==> config.mk <==
export PLATFORM = ihp-sg13g2
export DESIGN_NAME = fp_sub_pipe_flat
export DESIGN_NICKNAME = d
export VERILOG_FILES = /design/src/rtl/fp_sub_pipe_if.sv /design/src/rtl/fp_sub_pipe.sv /design/src/flat_wrapper.sv
export SDC_FILE = /design/constraint.sdc
export NUM_CORES = 1
export LEC_CHECK = 0
export BUFFER_PORTS_ARGS = -buffer_cell sg13g2_buf_2
export CAP_MARGIN = 40
export CORE_MARGIN = 35
export CORE_UTILIZATION = 56
export CTS_BUF_LIST = sg13g2_buf_2 sg13g2_buf_4 sg13g2_buf_8
export CTS_CLUSTER_SIZE = 6
export DETAILED_ROUTE_END_ITERATION = 16
export PLACE_DENSITY = 0.85
export SETUP_SLACK_MARGIN = 0.05
export SKIP_CTS_REPAIR_TIMING = 1
export SYNTH_ARGS = -nofsm -noshare
export SYNTH_HDL_FRONTEND = slang
export SYNTH_SLANG_ARGS = --single-unit
==> constraint.sdc <==
create_clock -name clock -period 3.8 [get_ports clock]
set_clock_uncertainty 0.1 [all_clocks]
set_input_delay 0.57 -clock clock [delete_from_list [all_inputs] [get_ports clock]]
set_output_delay 0.57 -clock clock [all_outputs]
set_load 0.03 [all_outputs]
==> src/rtl/fp_sub_pipe_if.sv <==
// Operand/result bundle for fp_sub_pipe: operands in, difference and flags out.
// in_valid qualifies a/b on the edge it is sampled; out_valid qualifies out/ovf/zero; there is no ready in either direction.
interface fp_sub_pipe_if;
  logic        in_valid;
  logic [31:0] a;
  logic [31:0] b;
  logic        out_valid;
  logic [31:0] out;
  logic        ovf;
  logic        zero;

  modport master (output in_valid, a, b, input out_valid, out, ovf, zero);
  modport slave  (input in_valid, a, b, output out_valid, out, ovf, zero);
endinterface

==> src/rtl/fp_sub_pipe.sv <==
// Four-stage IEEE-754 single-precision subtractor (a - b), round-to-nearest-even, subnormals flushed to zero.
// Define FP_SUB_SPECIAL_EN to compile in NaN/infinity handling; otherwise exponent 255 is an ordinary value.
module fp_sub_pipe #(
  parameter int FLUSH_DENORM = 1
) (
  input  logic          clock,
  input  logic          reset,
  fp_sub_pipe_if.slave  bus
);

  if (FLUSH_DENORM != 1) begin : g_flush_check
    $error("fp_sub_pipe: only FLUSH_DENORM=1 is supported");
  end

  // S1: unpack, flip sign of b, order operands by magnitude
  logic [7:0]  w_ea, w_eb;
  logic [23:0] w_ma, w_mb;
  logic        w_sa, w_sb, w_a_ge;
  logic        w_spec;
  logic [31:0] w_spec_val;

  assign w_ea   = bus.a[30:23];
  assign w_eb   = bus.b[30:23];
  assign w_ma   = (w_ea == 8'd0) ? 24'd0 : {1'b1, bus.a[22:0]};
  assign w_mb   = (w_eb == 8'd0) ? 24'd0 : {1'b1, bus.b[22:0]};
  assign w_sa   = bus.a[31];
  assign w_sb   = ~bus.b[31];
  assign w_a_ge = {w_ea, w_ma} >= {w_eb, w_mb};

`ifdef FP_SUB_SPECIAL_EN
  logic w_nan_a, w_nan_b, w_inf_a, w_inf_b;
  assign w_inf_a = (w_ea == 8'hFF) && (bus.a[22:0] == 23'd0);
  assign w_inf_b = (w_eb == 8'hFF) && (bus.b[22:0] == 23'd0);
  assign w_nan_a = (w_ea == 8'hFF) && (bus.a[22:0] != 23'd0);
  assign w_nan_b = (w_eb == 8'hFF) && (bus.b[22:0] != 23'd0);

  always_comb begin
    w_spec     = 1'b0;
    w_spec_val = 32'd0;
    if (w_nan_a || w_nan_b) begin
      w_spec     = 1'b1;
      w_spec_val = 32'h7FC0_0000;
    end else if (w_inf_a && w_inf_b) begin
      w_spec     = 1'b1;
      w_spec_val = (bus.a[31] == bus.b[31]) ? 32'h7FC0_0000 : bus.a;
    end else if (w_inf_a) begin
      w_spec     = 1'b1;
      w_spec_val = bus.a;
    end else if (w_inf_b) begin
      w_spec     = 1'b1;
      w_spec_val = {~bus.b[31], 8'hFF, 23'd0};
    end
  end
`else
  assign w_spec     = 1'b0;
  assign w_spec_val = 32'd0;
`endif

  logic        r1_v, r2_v, r3_v;
  logic        r1_sl, r1_sub, r1_spec;
  logic [7:0]  r1_el, r1_es;
  logic [23:0] r1_ml, r1_ms;
  logic [31:0] r1_spec_val;

  // S2: align the smaller mantissa; everything past the guard/round bits folds into sticky
  logic [7:0]  w_ediff;
  logic [52:0] w_ext;
  logic [26:0] w_aligned;

  assign w_ediff   = r1_el - r1_es;
  assign w_ext     = {r1_ms, 29'd0} >> w_ediff;
  assign w_aligned = (w_ediff >= 8'd26) ? {26'd0, |r1_ms}
                                        : {w_ext[52:27], w_ext[26] | (|w_ext[25:0])};

  logic        r2_sl, r2_sub, r2_spec;
  logic [7:0]  r2_el;
  logic [23:0] r2_ml;
  logic [26:0] r2_ms;
  logic [31:0] r2_spec_val;

  // S3: magnitude add/subtract; large >= small so the difference never goes negative
  logic [27:0] w_sum;
  assign w_sum = r2_sub ? ({1'b0, r2_ml, 3'd0} - {1'b0, r2_ms})
                        : ({1'b0, r2_ml, 3'd0} + {1'b0, r2_ms});

  logic        r3_sl, r3_sub, r3_spec;
  logic [7:0]  r3_el;
  logic [27:0] r3_sum;
  logic [31:0] r3_spec_val;

  // S4: normalize so bit 27 is the leading one, then round on bits [3:0]
  logic [4:0]  w_lz;
  logic [27:0] w_norm;
  logic        w_up, w_carry;
  logic [22:0] w_frac;
  logic [9:0]  w_exp;
  logic [31:0] w_res;
  logic        w_ovf, w_zero;

  always_comb begin
    w_lz = 5'd0;
    for (int i = 0; i < 28; i++) begin
      if (r3_sum[i]) w_lz = 5'(27 - i);
    end
  end

  assign w_norm            = r3_sum << w_lz;
  assign w_up              = w_norm[3] & (w_norm[4] | w_norm[2] | w_norm[1] | w_norm[0]);
  assign {w_carry, w_frac} = {1'b0, w_norm[26:4]} + 24'(w_up);
  assign w_exp             = {2'b00, r3_el} + 10'd1 + {9'd0, w_carry} - {5'd0, w_lz};

  always_comb begin
    w_res  = {r3_sl, w_exp[7:0], w_frac};
    w_ovf  = 1'b0;
    w_zero = 1'b0;
    if (r3_spec) begin
      w_res = r3_spec_val;
    end else if (!w_norm[27]) begin
      w_res  = {~r3_sub & r3_sl, 31'd0};
      w_zero = 1'b1;
    end else if (w_exp[9] || (w_exp == 10'd0)) begin
      w_res  = {r3_sl, 31'd0};
      w_zero = 1'b1;
    end else if (w_exp >= 10'd255) begin
      w_res = {r3_sl, 8'hFF, 23'd0};
      w_ovf = 1'b1;
    end
  end

  always_ff @(posedge clock) begin
    if (reset) begin
      r1_v          <= 1'b0;
      r2_v          <= 1'b0;
      r3_v          <= 1'b0;
      bus.out_valid <= 1'b0;
      bus.out       <= 32'd0;
      bus.ovf       <= 1'b0;
      bus.zero      <= 1'b0;
    end else begin
      r1_v          <= bus.in_valid;
      r2_v          <= r1_v;
      r3_v          <= r2_v;
      bus.out_valid <= r3_v;
      if (r3_v) begin
        bus.out  <= w_res;
        bus.ovf  <= w_ovf;
        bus.zero <= w_zero;
      end
    end
  end

  always_ff @(posedge clock) begin
    r1_sl       <= w_a_ge ? w_sa : w_sb;
    r1_el       <= w_a_ge ? w_ea : w_eb;
    r1_ml       <= w_a_ge ? w_ma : w_mb;
    r1_es       <= w_a_ge ? w_eb : w_ea;
    r1_ms       <= w_a_ge ? w_mb : w_ma;
    r1_sub      <= w_sa ^ w_sb;
    r1_spec     <= w_spec;
    r1_spec_val <= w_spec_val;
    r2_sl       <= r1_sl;
    r2_el       <= r1_el;
    r2_ml       <= r1_ml;
    r2_ms       <= w_aligned;
    r2_sub      <= r1_sub;
    r2_spec     <= r1_spec;
    r2_spec_val <= r1_spec_val;
    r3_sl       <= r2_sl;
    r3_el       <= r2_el;
    r3_sum      <= w_sum;
    r3_sub      <= r2_sub;
    r3_spec     <= r2_spec;
    r3_spec_val <= r2_spec_val;
  end

endmodule

==> src/flat_wrapper.sv <==
// flat-port wrapper written by rule: the top's interface ports become plain ports
module fp_sub_pipe_flat 
#(
  parameter int FLUSH_DENORM = 1
)
  (clock, reset, bus_in_valid, bus_a, bus_b, bus_out_valid, bus_out, bus_ovf, bus_zero);
  fp_sub_pipe_if bus_i ();
  input  logic clock;
  input  logic reset;
  input wire logic [$bits(bus_i.in_valid)-1:0] bus_in_valid;
  input wire logic [$bits(bus_i.a)-1:0] bus_a;
  input wire logic [$bits(bus_i.b)-1:0] bus_b;
  output wire logic [$bits(bus_i.out_valid)-1:0] bus_out_valid;
  output wire logic [$bits(bus_i.out)-1:0] bus_out;
  output wire logic [$bits(bus_i.ovf)-1:0] bus_ovf;
  output wire logic [$bits(bus_i.zero)-1:0] bus_zero;
  assign bus_i.in_valid = bus_in_valid;
  assign bus_i.a = bus_a;
  assign bus_i.b = bus_b;
  assign bus_out_valid = bus_i.out_valid;
  assign bus_out = bus_i.out;
  assign bus_ovf = bus_i.ovf;
  assign bus_zero = bus_i.zero;
  fp_sub_pipe #(.FLUSH_DENORM(FLUSH_DENORM)) u_core (.clock(clock), .reset(reset), .bus(bus_i));
endmodule
==> flow_summary.yaml <==
status:
  status: "finished, final reports clean"
die:
  ios: 102
  dieArea_um2: 89140
  core_area_um2: 50960
  n_tap_cell: 0
  num_rows: 59
  initial_core_util_pct: 57.41
  fp.dieH_um: 298.6
  die_x_um: 298.6
layout:
  drive_above_1_share_pct: 11.03
  syn2layout_area_growth_pct: 11.05
  layout.cells.most_common: "tiehi"
  fillCellCount: 2606
  diodes: 0
  most-common-layout-cells: "tiehi, dfrbpq_1, nand2_1, buf_1, nor2_1"
  fin_area_um2: 32490
  fin_nets: 2437
pwr:
  power_frac_clock_pct: 22.8
  intPower_w: 0.004916
  p_sw_share_pct: 27.16
  p_sw_w: 0.001834
  power.density_nw_per_um2: 207.8
  p_seq_share_pct: 48.6
  power_w: 0.006751
  ir_worst_vdd_mv: 5.146
  combPwrFrac_pct: 28.6
  p_leak_nw: 1342
timing:
  hold_slack_ps: 84.05
  tightest_slew_ps: 502.9
  finalWorstSetupSlack_ps: 25.95
  hold_violations: 0
  min_period_over_period_pct: 99.32
  rsz0062_at_grt: "yes"
  setup_viol: 0
  finalSetupTns_ps: 0
  slew_violations: 0
  fmax_mhz: 265.0
  drv_fanout: 0
  maxSlewHeadroom_pct: 79.94
  min_period_ps: 3774
placement:
  place.gp.congestion: 0.5623
  dp_slack_ps: -116.8
  hpwl_um: 47080
  portBuffers: 101
  place_area_um2: 30530
routing:
  routed-via-count: 15550
  viasPerCell: 6.545
  drt_pass1_iterations: 6
  wl_metal3_um: 23380
  wl_metal4_um: 6207
  drtAntennaViolNets: 0
  routed_wl_um: 59210
  dr.first_iter.drc_count: 1329
  wl_metal2_um: 29450
  routedWlPerCell_um: 24.92
  drc_errors: 0
grt:
  overflow: 0
  antenna_found_initial: 0
  grt_max_degree: 9
  grt_pass1_wl_um: 91080
  grt_usage_pct: 8.175
  first_global_vias: 14330
clocking:
  cts_buffer_depth: 3
  clk_latency_ps: 280
  root_buffer: "buf_8"
  cts-htree-levels: 3
  numCtsBuffers: 44
  clkSlewWorstSetupHoldPaths_ps: 30
  cts_tree: "done"
  cts_num_sinks: 203
setup_path:
  critPathMaxStageDelay_ps: 260
  cp.arrival_ps: 3840
  critPathSlowestCell: "or4_1"
  critPathKind: "register to register"
  crit_path_end_kind: "register"
  path_cells: "or4_1, o21ai_1, a21oi_2, nor2_2, buf_2, buf_8, a221oi_1, or4_1, nand3_1, and4_1, nand4_1, or4_1, or4_1, a21oi_2, a221oi_1, buf_2, buf_1, a221oi_1, a21oi_1, a221oi_1, buf_4, buf_2, a21o_1"
  crit_fanout: 7
  start_kind: "register"
  crit_required_ps: 3860
yosys:
  synth_seq_cells: 203
  syn_area_um2: 29260
  ys.flop_type: "dfrbpq_1"
  synth_cells: 2054
  seq_area_frac_synth_pct: 33.99
  ys_warn_count: 1
  syn-mean-instance-area_um2: 14.24
  yosysUniqueCellTypes: 39
min_path:
  min_path_type: "register to register"
flow_run:
  cap_violations: 0
-- flip-flops by register name (all words and copies together), names as in the netlist, 8 cells and up --
| register | flops |
|---|---|
| u_core.bus.out | 32 |
| u_core.r3_sum | 28 |
| u_core.r2_ms | 27 |
| u_core.r1_ml | 24 |
| u_core.r1_ms | 24 |
| u_core.r2_ml | 24 |
| u_core.r1_el | 8 |
| u_core.r1_es | 8 |
| u_core.r2_el | 8 |
| u_core.r3_el | 8 |
-- path summary, 6_finish.rpt --
path | startpoint | endpoint | slack (ps) | cells past startpoint
worst max-delay path | u_core.r3_sum[9] | u_core.bus.out[17] | 30 | 23
worst max register to register | u_core.r3_sum[9] | u_core.bus.out[17] | 30 | 23
worst min register to register | u_core.r2_el[1] | u_core.r3_el[1] | 80 | 0
worst min-delay path | u_core.r2_el[1] | u_core.r3_el[1] | 80 | 0
-- Yosys cell counts (36+ instances only) --
cell type / n / share of area (%)
dfrbpq_1: 203 / 34
buf_1: 191 / 4.7
nand2_1: 187 / 4.6
nor2_1: 164 / 4.1
o21ai_1: 154 / 4.8
a21oi_1: 136 / 4.2
mux2_1: 130 / 8.1
and2_1: 96 / 3.0
inv_1: 75 / 1.4
nand3_1: 73 / 2.3
nand2b_1: 64 / 2.0
xnor2_1: 64 / 3.2
a21o_1: 53 / 2.3
a221oi_1: 47 / 2.3
nor3_1: 42 / 1.3
nor4_1: 39 / 1.5
or2_1: 39 / 1.2
nor2b_1: 37 / 1.1
nand4_1: 36 / 1.3
-- cell families after synthesis --
logic type | Yosys count | share of synthesized area [%]
flip-flops | 203 | 33.99
buffers and inverters | 342 | 10.14
multiplexers | 152 | 10.93
AO/OA/AOI/OAI | 431 | 15.26
XOR/XNOR | 92 | 4.565
other | 1 | 0.02481
AND/OR/NAND/NOR | 833 | 25.09
-- through the flow --
step / util, % / cells
after floorplan: - / 2256
after global placement: 59.92 / 2275
after detailed placement: 59.92 / 2275
after CTS: 62.24 / 2327
after global routing: 63.76 / 2376
final: 63.76 / 2376
-- final cells by class --
type	count	area (um2)	area share, %
multi-input combinational	1508	16490	50.76
inverter	75	410.1	1.262
tie	203	1473	4.535
clock inverter	3	23.59	0.07261
clock buffer	49	1156	3.558
sequential	203	9974	30.70
timing repair buffer	335	2961	9.115
-- metal layers --
metal   share of wire [%]  vias to the layer above  GRT usage [%]
Metal3                 39                     1004          11.77
Metal2                 50                     6875          20.94
Metal5               0.28                        -              0
Metal4                 10                       37          1.001
Metal1                  -                     7636              -
-- worst max-delay path, delay by kind of cell, from the launching register on --
kind            cells  cell delay (ps)
simple gates        8             1420
compound gates      9             1240
buf+inv             6              720
flops               1              190
-- power groups by stage --
| stage | logic (W) | clock network [W] | registers, W |
|---|---|---|---|
| after floorplan | 0.00157 | 0 | 0.00320 |
| after global placement | 0.00177 | 0 | 0.00328 |
| after detailed placement | 0.00182 | 0 | 0.00329 |
| after CTS | 0.00183 | 0.00156 | 0.00327 |
| after global routing | 0.00211 | 0.00164 | 0.00330 |
| final | 0.00193 | 0.00154 | 0.00328 |
Note: power is estimated with default switching activity, not from simulation.
